==> src/rtl/mux_sel_arbiter.sv <==
// Two-source round-robin arbiter driving a 2:1 mux select.
// Uses a bounded hold time: an owner yields after MAX_HOLD cycles
// when the other source is also requesting.
module mux_sel_arbiter #(
    parameter int unsigned MAX_HOLD = 8,
    parameter int unsigned CNT_W    = 4
) (
    input  logic       clk,
    input  logic       rst_n,
    input  logic [1:0] req,
    output logic [1:0] gnt,
    output logic       sel,
    output logic       busy
);

    typedef enum logic [1:0] {
        StIdle = 2'd0,
        StOwn0 = 2'd1,
        StOwn1 = 2'd2
    } state_e;

    localparam logic [CNT_W-1:0] HoldMax = CNT_W'(MAX_HOLD - 1);

    state_e           state_q, state_d;
    logic [CNT_W-1:0] hold_cnt_q, hold_cnt_d;
    logic             last_q, last_d;
    logic             sel_q, sel_d;
    logic [1:0]       gnt_q, gnt_d;

    logic owner;
    logic enter;
    logic enter_idx;

    // Next-state: arbitration, hold counter and round-robin pointer
    always_comb begin
        state_d    = state_q;
        hold_cnt_d = hold_cnt_q;
        last_d     = last_q;
        enter      = 1'b0;
        enter_idx  = 1'b0;
        owner      = (state_q == StOwn1);

        case (state_q)
            StIdle: begin
                if (req == 2'b11) begin
                    enter     = 1'b1;
                    enter_idx = ~last_q;
                end else if (req[0]) begin
                    enter     = 1'b1;
                    enter_idx = 1'b0;
                end else if (req[1]) begin
                    enter     = 1'b1;
                    enter_idx = 1'b1;
                end
            end
            default: begin
                if (!req[owner]) begin
                    // Owner released: hand off directly, or go idle
                    if (req[~owner]) begin
                        enter     = 1'b1;
                        enter_idx = ~owner;
                    end else begin
                        state_d = StIdle;
                    end
                end else if (req[~owner] && (hold_cnt_q == HoldMax)) begin
                    enter     = 1'b1;
                    enter_idx = ~owner;
                end else if (hold_cnt_q != HoldMax) begin
                    // Saturating count so an uncontested owner never wraps
                    hold_cnt_d = hold_cnt_q + CNT_W'(1);
                end
            end
        endcase

        if (enter) begin
            state_d    = enter_idx ? StOwn1 : StOwn0;
            hold_cnt_d = '0;
            last_d     = enter_idx;
        end
    end

    // Registered outputs decoded from the next state; sel holds in idle
    always_comb begin
        gnt_d = 2'b00;
        sel_d = sel_q;
        case (state_d)
            StOwn0: begin
                gnt_d = 2'b01;
                sel_d = 1'b0;
            end
            StOwn1: begin
                gnt_d = 2'b10;
                sel_d = 1'b1;
            end
            default: begin
                gnt_d = 2'b00;
            end
        endcase
    end

    // State and output registers with synchronous active-low reset
    always_ff @(posedge clk) begin
        if (!rst_n) begin
            state_q    <= StIdle;
            hold_cnt_q <= '0;
            last_q     <= 1'b1;
            sel_q      <= 1'b0;
            gnt_q      <= 2'b00;
        end else begin
            state_q    <= state_d;
            hold_cnt_q <= hold_cnt_d;
            last_q     <= last_d;
            sel_q      <= sel_d;
            gnt_q      <= gnt_d;
        end
    end

    assign gnt  = gnt_q;
    assign sel  = sel_q;
    assign busy = |gnt_q;

endmodule

==> config.mk <==
export PLATFORM = asap7
export DESIGN_NAME = mux_sel_arbiter
export DESIGN_NICKNAME = d
export VERILOG_FILES = /design/src/rtl/mux_sel_arbiter.sv
export SDC_FILE = /design/constraint.sdc
export NUM_CORES = 1
export LEC_CHECK = 0
export BUFFER_PORTS_ARGS = -buffer_cell BUFx2_ASAP7_75t_R
export CAP_MARGIN = 15
export CORE_MARGIN = 1.2
export CORE_UTILIZATION = 50
export CORNER = WC
export CTS_BUF_LIST = BUFx8_ASAP7_75t_R
export DETAILED_ROUTE_END_ITERATION = 6
export HOLD_SLACK_MARGIN = 10.0
export MAX_ROUTING_LAYER = M5
export PLACE_DENSITY_LB_ADDON = 0.15
export SETUP_SLACK_MARGIN = 2.0
export SKIP_LAST_GASP = 1
export SLEW_MARGIN = 10
export SYNTH_ARGS = -nofsm -noshare
export SYNTH_HDL_FRONTEND = slang
export SYNTH_SLANG_ARGS = --single-unit
==> constraint.sdc <==
# times in ps, capacitances in fF
create_clock -name clk -period 590 [get_ports clk]
set_input_delay 118 -clock clk [delete_from_list [all_inputs] [get_ports clk]]
set_output_delay 118 -clock clk [all_outputs]
set_load 1 [all_outputs]
# [Word-level counts from Yosys, hierarchy flattened]
# Index checks and enable logic that the tools add are counted.
# Widths: inputs -> output; s select.
[classes] n_reduce_logical=6 n_addsub=1 div_mod_pow=0 mux=24 mul=0 shift=0 eq_ne=6 order_cmp=2 n_bitwise=5
[ops] cell="$mux 1" n=17
[ops] cell="$mux 2" n=5
[ops] cell="$eq 2x2->1 const B" n=3
[ops] cell="$not 1->1" n=5
[ops] cell="$add 4x1->4 const B" n=1
[ops] cell="$eq 4x3->1 const B" n=1
[ops] cell="$lt 1x2->1 const B" n=2
[ops] cell="$ne 4x3->1 const B" n=1
[ops] cell="$pmux 2 s2" n=1
[ops] cell="$reduce_and 4->1" n=1
[ops] cell="$reduce_or 2->1" n=2
[ops] cell="$eq 2x1->1 const B" n=1
[ops] cell="$logic_not 2->1" n=1
[ops] cell="$pmux 1 s2" n=1
[ops] cell="$reduce_bool 2->1" n=1
[ops] cell="$logic_and 1x1->1" n=1
[word_totals] input_bits=4 latch_bits=0 ram_bits=0 register_bits=10 romBits=0 n_memories=0 elab_cells=49

# [Longest topological paths before layout]
# Gate-level depths: netlist of the first run.
[depth] ltp_word=12 mapped_depth=7 mapped_depth_nobuf=5

# [Worst setup path before layout of the first run]
# No wires, ideal clock.
[synth_timing] path_type="in2reg" startpoint="in req[1]" endpoint="reg hold_cnt_q[0]" slack_ps=210.4 path_stages=7 setup_time_ps=7.9 path_buffers=2 t_arrival_ps=371.7 required_ps=582.1 cell_sequence="BUFx2 INVx1 OA21x2 OA21x2 AO22x2 OA211x2 BUFx6f"
[synth_via] elab_chain_cells=7
[synth_lines] element="start: declaration" line="10" rtl="input logic [1:0] req,"
[synth_lines] element="$mux 1 (not written as such) (2 in series)" line="59, 65"
[synth_lines] element="$logic_and 1x1->1" line="65" rtl="end else if (req[~owner] && (hold_cnt_q == HoldMax)) begin"
[synth_lines] element="$mux 1" line="65"
[synth_lines] element="$mux 1" line="57" rtl="if (!req[owner]) begin"
[synth_lines] element="$mux 1" line="43" rtl="case (state_q)"
[synth_lines] element="$reduce_or 2->1 (no source line)"
[synth_lines] element="end signal: assignment" line="111" rtl="hold_cnt_q <= hold_cnt_d;"
[synth_lines] element="end: declaration" line="25" rtl="logic [CNT_W-1:0] hold_cnt_q, hold_cnt_d;"
# Parallel ways exist; a longest one is shown, timed or not. The select of a mux whose other input is x is not followed.
# A chain may end at the register's enable or synchronous reset.

# [Final worst setup path of the first run]
[layout_timing] startpoint="reg hold_cnt_q[1]" endpoint="reg hold_cnt_q[0]"
[layout_via] elab_chain_cells=6
[layout_lines] element="$eq 4x3->1" line="65"
[layout_lines] element="$logic_and 1x1->1" line="65"
[layout_lines] element="$mux 1" line="65"
[layout_lines] element="$mux 1" line="57"
[layout_lines] element="$mux 1" line="43"
[layout_lines] element="$reduce_or 2->1 (no source line)"
# Parallel ways exist; a longest one is shown, timed or not.

==> results.json, run 1 <==
{
  "status": "finished, final reports clean",
  "syn_avg_cell_area_um2": 0.118,
  "drv_slew": 0,
  "max_freq_ghz": 2.66,
  "final_cell_mix": "INVx1, DFFHQNx1, AO21x1",
  "synth.distinct_cells": 25,
  "synth-seq-cells": 10,
  "slew_headroom_pct": 63.0,
  "die_x_um": 6.50,
  "cts.clk_slew.worst_paths_ps": 17,
  "critPathTopFamily": "compound AO/OA/AOI/OAI gates",
  "io_pins": 8,
  "post-route-period-util_pct": 63.6,
  "power_uw": 49.1,
  "setup_tns_ps": 0,
  "cts_sinks": 10,
  "antenna_left": 0,
  "maxCapViolations": 0,
  "p_per_area_mw_per_mm2": 4950,
  "multi_input_area_um2": 4.49,
  "vias": 596,
  "path_max_fanout": 7,
  "critPathRequiredTime_ps": 645,
  "port_buffers": 7,
  "wl_per_cell_um": 1.22,
  "end_kind": "register",
  "drtIter0Drc": 11,
  "dp_slack_ps": 218,
  "grt_pass1_vias": 584,
  "syn_area_um2": 8.41,
  "num-fill-cells": 90,
  "core_um2": 15.3,
  "period_minus_slack_ps": 375,
  "critPathMaxStageDelay_ps": 111,
  "place.gp.congestion": 0.539,
  "critPathBufInv": 0,
  "grt_pass1_wl_um": 232,
  "drt_pre_antenna_iters": 2,
  "drive_above_1_share_pct": 29.9,
  "fin_ws_ps": 215,
  "cts_resized": 0,
  "synth_warnings": 1,
  "rr_worst_depth": 4,
  "cts_tree": "done",
  "wirelength_um": 128,
  "cp-start-kind": "register",
  "finalHoldViolCount": 0,
  "critPathKind": "reg -> reg",
  "hold_slack_ps": 102,
  "holdCritPathClass": "in -> reg",
  "dp_hpwl_um": 101,
  "layout_commonest_cell": "INVx1",
  "syn_inst": 71,
  "root_buffer": "BUFx8",
  "grt_overflow": 0,
  "syn_nets": 75,
  "vias_per_cell": 5.68,
  "clock_skew_ps": 1.39,
  "seq_area_frac_synth_pct": 34.7,
  "placementRows": 14,
  "cts_setup_buffers": 0,
  "worst_pin_slew_ps": 118,
  "min_path_cells": 2,
  "path_cells": "OR4x1, AO21x1, AO22x2, OA211x2",
  "arrival_ps": 430,
  "initial_core_util_pct": 55.0,
  "drc_errors": 0,
  "die_h_um": 6.50,
  "rsz0062_at_grt": "false",
  "syn_to_final_growth_pct": 17.8,
  "synthArstFlopShare_pct": 0,
  "finalSetupViolCount": 0,
  "final_util_pct": 64.8,
  "synth-main-ff-cell": "DFFHQNx1",
  "insertion_delay_ps": 60,
  "cts_hold_buf": 0,
  "cp_slowest_cell": "DFFHQNx1",
  "seqCellArea_um2": 2.92,
  "cts_buffers": 3,
  "peakVddDrop_mv": 1.38,
  "n_antenna_cell": 0,
  "htreeDepth": 1,
  "groute.usage.overall_pct": 5.70,
  "cp.depth": 4,
  "dieArea_um2": 42.3,
  "fin_nets": 82,
  "grt_max_degree": 11,
  "clock_path_buffers": 2,
  "p_leak_nw": 111
}
## routing by layer
layer | routed length, um | global-route usage [%] | vias to the layer above
M6 | 0 | - | 0
M5 | 3 | 1.95 | 0
M7 | 0 | - | -
M4 | 11 | 2.40 | 5
M2 | 55 | 9.29 | 307
M1 | - | - | 257
M3 | 58 | 7.91 | 27
## worst paths after layout
kind,start,endpoint,slack (ps)
max,hold_cnt_q[1],hold_cnt_q[0],215
max reg2reg,hold_cnt_q[1],hold_cnt_q[0],215
min reg2reg,hold_cnt_q[3],hold_cnt_q[3],103
min,rst_n,state_q[1],102
## stage by stage
step / instances / instance area [um^2]
2_1_floorplan: 71 / 8.41
3_3_place_gp: 101 / 9.21
3_5_place_dp: 101 / 9.21
4_1_cts: 105 / 9.91
5_1_grt: 105 / 9.91
6_report: 105 / 9.91
## logic make-up after synthesis
group	count (synthesis)	synth area share (%)
AND/OR/NAND/NOR	25	27.0
AO/OA/AOI/OAI	20	26.3
buffers and inverters	16	12.0
flip-flops	10	34.7
## cell type report
class	instances	share of cell area [%]
clock buffers	4	7.06
inverters	11	4.85
multi-input cells	45	45.3
flip-flops and latches	10	29.4
well taps	28	8.24
repair buffers	7	5.15
## state kept, by name (all words and copies together), names as in the netlist
name / count
gnt: 2
hold_cnt_q: 4
sel: 1
last_q: 1
state_q: 2
## cell usage after synthesis, types with 2 or more instances
cell type / count / share of area (%)
NAND2x1: 3 / 3.1
AND4x1: 2 / 2.4
AO21x1: 8 / 8.3
AND3x1: 7 / 7.3
BUFx2: 2 / 1.7
AND2x2: 3 / 3.1
OR3x1: 4 / 4.2
NOR2x1: 2 / 2.1
OAI21x1: 2 / 2.8
BUFx6f: 2 / 3.5
OA21x2: 2 / 2.4
DFFHQNx1: 10 / 35
INVx1: 11 / 5.7
OA211x2: 2 / 2.8
## power breakdown
part	switching [mW]	internal (mW)	total [mW]	leakage, nW
clock	0.00582	0.0179	0.0237	13.2
combinational	0.00339	0.00386	0.00733	70.0
sequential	0.000808	0.0172	0.0180	27.3
(Power assumes the default switching activity.)
==> run 2, diff against run 1 <==
clock period = 310 ps   (was 590 ps; I/O delays follow)
==> run 2 against run 1 <==
  * The run now ends with setup timing unresolved
  * Wire length grew 21%
  * Sequential cell count is the same
  * Fmax grew 11%
  * Die area is the same
  * Utilization grew 9.4 points
  * Clock power grew 50%
  * Worst setup slack lost 240 ps
  * Critical path depth is the same
  * Critical endpoint unchanged
  * Largest cell class unchanged
  * Highest routed layer unchanged
==> results.json, run 2 (synthesis results as in run 1) <==
{
  "status": "complete, but fails checks",
  "violations": "setup timing",
  "n_antenna_cell": 0,
  "root_buffer": "BUFx8",
  "num-fill-cells": 79,
  "final_cell_mix": "BUFx2, INVx1, DFFHQNx1",
  "port_buffers": 7,
  "holdCritPathClass": "in -> reg",
  "finalSetupViolCount": 8,
  "p_leak_nw": 144,
  "cts_sinks": 10,
  "dp_hpwl_um": 117,
  "cp-start-kind": "register",
  "period_minus_slack_ps": 339,
  "htreeDepth": 1,
  "final_util_pct": 74.2,
  "worst_pin_slew_ps": 80.6,
  "syn_to_final_growth_pct": 35.0,
  "grt_pass1_vias": 605,
  "grt_overflow": 0,
  "cts_buffers": 3,
  "hp-start": "rst_n",
  "drc_errors": 0,
  "post-route-period-util_pct": 109,
  "drv_slew": 0,
  "dp.cells": 116,
  "final_cells": 123,
  "drtIter0Drc": 26,
  "insertion_delay_ps": 59,
  "clock_skew_ps": 1.43,
  "end_kind": "register",
  "dp_slack_ps": -21.9,
  "core_um2": 15.3,
  "cts_tree": "done",
  "hold_path_end": "gnt[1]",
  "slew_headroom_pct": 74.8,
  "dr_wl_m4_um": 12,
  "peakVddDrop_mv": 2.77,
  "regMostFlops": "hold_cnt_q",
  "vias": 699,
  "critPathKind": "reg -> reg",
  "setup_tns_ps": -143,
  "vias_per_cell": 5.68,
  "critPathRequiredTime_ps": 364,
  "fin_ws_ps": -28.5,
  "r2r-end": "hold_cnt_q[0]",
  "initial_core_util_pct": 55.0,
  "min_path_cells": 2,
  "rsz0062_at_grt": "true",
  "wl_per_cell_um": 1.26,
  "reg2reg_slack_ps": -29,
  "finalHoldViolCount": 0,
  "wl_m2_um": 69,
  "fin_nets": 101,
  "dieArea_um2": 42.3,
  "maxCapViolations": 0,
  "largest_register_ffs": 4,
  "path_max_fanout": 6,
  "io_pins": 8,
  "layout_commonest_cell": "BUFx2",
  "die_x_um": 6.50,
  "grt_pass1_wl_um": 242,
  "worstReg2RegStart": "hold_cnt_q[2]",
  "wl_m3_um": 69,
  "hold_slack_ps": 48.1,
  "p_per_area_mw_per_mm2": 7680,
  "drive_above_1_share_pct": 45.3,
  "cts.clk_slew.worst_paths_ps": 16,
  "antenna_left": 0,
  "clock_path_buffers": 2,
  "die_h_um": 6.50,
  "grt_max_degree": 7,
  "groute.usage.overall_pct": 6.17,
  "drt_pre_antenna_iters": 2,
  "max_freq_ghz": 2.95,
  "place.gp.congestion": 0.506,
  "placementRows": 14,
  "wirelength_um": 155,
  "arrival_ps": 393,
  "rr_worst_depth": 4
}
==> run 2: changes by cell type in the layout (fill, tap and decap cells not counted), sizes merged <==
| cell | before | now |
|---|---|---|
| BUF | 11 | 29 |
==> run 2: cell type report <==
cell class	count	area, um^2	area share (%)
tap	28	0.816	7.19
clock buffer	3	0.525	4.62
inverter	11	0.496	4.36
multi-input combinational	45	4.51	39.7
timing repair buffer	26	2.10	18.5
sequential	10	2.92	25.7
==> run 2: power breakdown <==
part / switching (mW) / internal [mW]
Clock: 0.0100 / 0.0256
Combinational: 0.00776 / 0.00986
Sequential: 0.00116 / 0.0327
Total: 0.0189 / 0.0682
==> run 2: worst max path at each step <==
| stage | slack [ps] | from | cells after the start | end |
|---|---|---|---|---|
| 2_1_floorplan | -58 | hold_cnt_q[1] | 6 | hold_cnt_q[0] |
| 3_3_place_gp | -18 | hold_cnt_q[3] | 5 | sel |
| 3_5_place_dp | -22 | hold_cnt_q[3] | 5 | sel |
| 4_1_cts | -20 | hold_cnt_q[3] | 5 | sel |
| 5_1_grt | -36 | hold_cnt_q[2] | 4 | sel |
| 6_report | -29 | hold_cnt_q[2] | 4 | hold_cnt_q[0] |
==> run 2: through the flow <==
step | cell area (um^2) | total power, mW
3_3_place_gp | 10.4 | 0.0516
6_report | 11.4 | 0.0872
3_5_place_dp | 10.4 | 0.0517
5_1_grt | 11.4 | 0.0902
2_1_floorplan | 8.44 | 0.0472
4_1_cts | 11.2 | 0.0872
==> run 2: critical path, stage by stage, from the launching register on <==
cell      delay, ps
DFFHQNx1         92
OR4x1            89
AO21x1           49
AO22x2           47
OA211x2          55
==> run 2: repair_timing <==
action                                  CTS  global route
pin swaps                                10             6
setup buffers                             3             1
hold endpoints to repair                  0             0
gates resized for setup                   3             2
hold buffers                              0             0
endpoints found under the setup margin    8             9
==> run 2: layer usage <==
metal	up-vias	track usage, %	part of all wire, %
M1	294	-	-
M2	363	10.9	45
M3	35	7.76	45
M4	7	2.40	7.7
M5	0	2.46	1.9
M6	0	-	0
M7	-	-	0
==> run 3, diff against run 2 <==
CORE_UTILIZATION = 52   (was 50)
==> run 3 against run 2 <==
  * The run still ends with setup timing unresolved
  * Die area decreased by 2.4%
  * Sequential cell count unchanged
  * Clock power increased by 27%
  * Sequential power barely moved
  * First-iteration DRC count is 92% lower
  * Fmax up 0.25%
  * Final cell count is 2.4% lower
  * Worst setup slack better by 0.84 ps
  * Clock-buffer cell count rose by 1
  * Sequential share of layout area rose by 0.33 points
  * Cell area fell by 1.3%
  * Hold slack gained 0.72 ps
  * Critical endpoint unchanged
==> results.json, run 3 (synthesis results as in run 1) <==
{
  "status": "complete, but fails checks",
  "violations": "setup timing",
  "hold_slack_ps": 48.8,
  "drive_above_1_share_pct": 43.5,
  "vias": 692,
  "path_max_fanout": 6,
  "drtIter0Drc": 2,
  "grt_pass1_vias": 700,
  "arrival_ps": 392,
  "clock_skew_ps": 1.27,
  "period_minus_slack_ps": 338,
  "drc_errors": 0,
  "cts_hold_buf": 0,
  "largest_register_ffs": 4,
  "peakVddDrop_mv": 2.81,
  "drv_slew": 0,
  "cts_buffers": 3,
  "maxCapViolations": 0,
  "dp_slack_ps": -26.5,
  "initial_core_util_pct": 56.5,
  "groute.usage.overall_pct": 6.86,
  "post-route-period-util_pct": 109,
  "fin_ws_ps": -27.7,
  "critPathRequiredTime_ps": 365,
  "antenna_left": 0,
  "grt_overflow": 0,
  "worst_pin_slew_ps": 75.9,
  "rsz0062_at_grt": "true",
  "clock_path_buffers": 2,
  "holdCritPathClass": "in -> reg",
  "syn_to_final_growth_pct": 33.3,
  "layout_commonest_cell": "BUFx2",
  "final_cell_mix": "BUFx2, DFFHQNx1, INVx1",
  "wl_per_cell_um": 1.29,
  "dieArea_um2": 41.2,
  "power_uw": 96.4,
  "cts.clk_slew.worst_paths_ps": 16,
  "p_per_area_mw_per_mm2": 8600,
  "end_kind": "register",
  "wirelength_um": 155,
  "finalSetupViolCount": 7,
  "finalHoldViolCount": 0,
  "grt_max_degree": 8,
  "p_leak_nw": 142,
  "core_um2": 14.9,
  "drt_pre_antenna_iters": 3,
  "grt_pass1_wl_um": 273,
  "port_buffers": 7,
  "cts_sinks": 10,
  "cts_tree": "done",
  "final_util_pct": 75.2,
  "n_antenna_cell": 0,
  "htreeDepth": 1,
  "root_buffer": "BUFx8",
  "place.gp.congestion": 0.509,
  "postPlaceCellArea_um2": 10.3,
  "critPathKind": "reg -> reg",
  "cp-start-kind": "register",
  "io_pins": 8,
  "insertion_delay_ps": 60,
  "regMostFlops": "hold_cnt_q",
  "slew_headroom_pct": 76.3,
  "fin_nets": 97,
  "vias_per_cell": 5.77,
  "die_h_um": 6.42,
  "stdcell_area_um2": 11.2,
  "dp_hpwl_um": 116,
  "max_freq_ghz": 2.96,
  "placementRows": 14,
  "die_x_um": 6.42
}
run 3: critical path: stages, from the launching register on:
cell      delay (ps)
DFFHQNx1          78
INVx1             21
OR4x1             81
AO21x1            48
AO22x2            49
OA211x2           55
run 3: layout make-up:
class / instances / area [um^2]
Timing Repair Buffer: 22 / 1.72
Inverter: 11 / 0.510
Tap cell: 28 / 0.816
Clock buffer: 4 / 0.700
Sequential cell: 10 / 2.92
Multi-Input combinational cell: 45 / 4.55
Fill cell: 85 / 3.69
run 3: final timing paths:
check	slack (ps)	start	to	cells past startpoint
setup / recovery	-28	hold_cnt_q[3]	hold_cnt_q[0]	5
hold / removal	49	rst_n	gnt[1]	2
setup reg to reg	-28	hold_cnt_q[3]	hold_cnt_q[0]	5
hold reg to reg	115	sel	sel	2
run 3: repair_timing:
item,in CTS,in global routing
resized for setup,1,2
pin swaps,6,3
endpoints found under the setup margin,7,9
setup buffers,1,1
run 3: per-stage QoR:
step           instances  setup TNS, ps
6_report             120           -108
5_1_grt              120           -175
4_1_cts              119          -76.4
3_5_place_dp         114           -114
3_3_place_gp         114          -95.0
2_1_floorplan         71           -125
run 3: routing by layer:
metal	vias to the layer above	wire (um)	GRT usage [%]
M3	34	72	9.81
M4	5	12	1.72
M7	-	0	-
M6	0	0	-
M5	0	4	2.80
M1	287	-	-
M2	366	65	11.5
run 3: where the power goes:
| part | leakage, nW | switching, mW | total, mW | internal [mW] |
|---|---|---|---|---|
| Sequential | 27.3 | 0.00123 | 0.0340 | 0.0327 |
| Clock | 13.2 | 0.0111 | 0.0452 | 0.0340 |
| Combinational | 101 | 0.00765 | 0.0173 | 0.00950 |
| Total | 142 | 0.0200 | 0.0964 | 0.0762 |
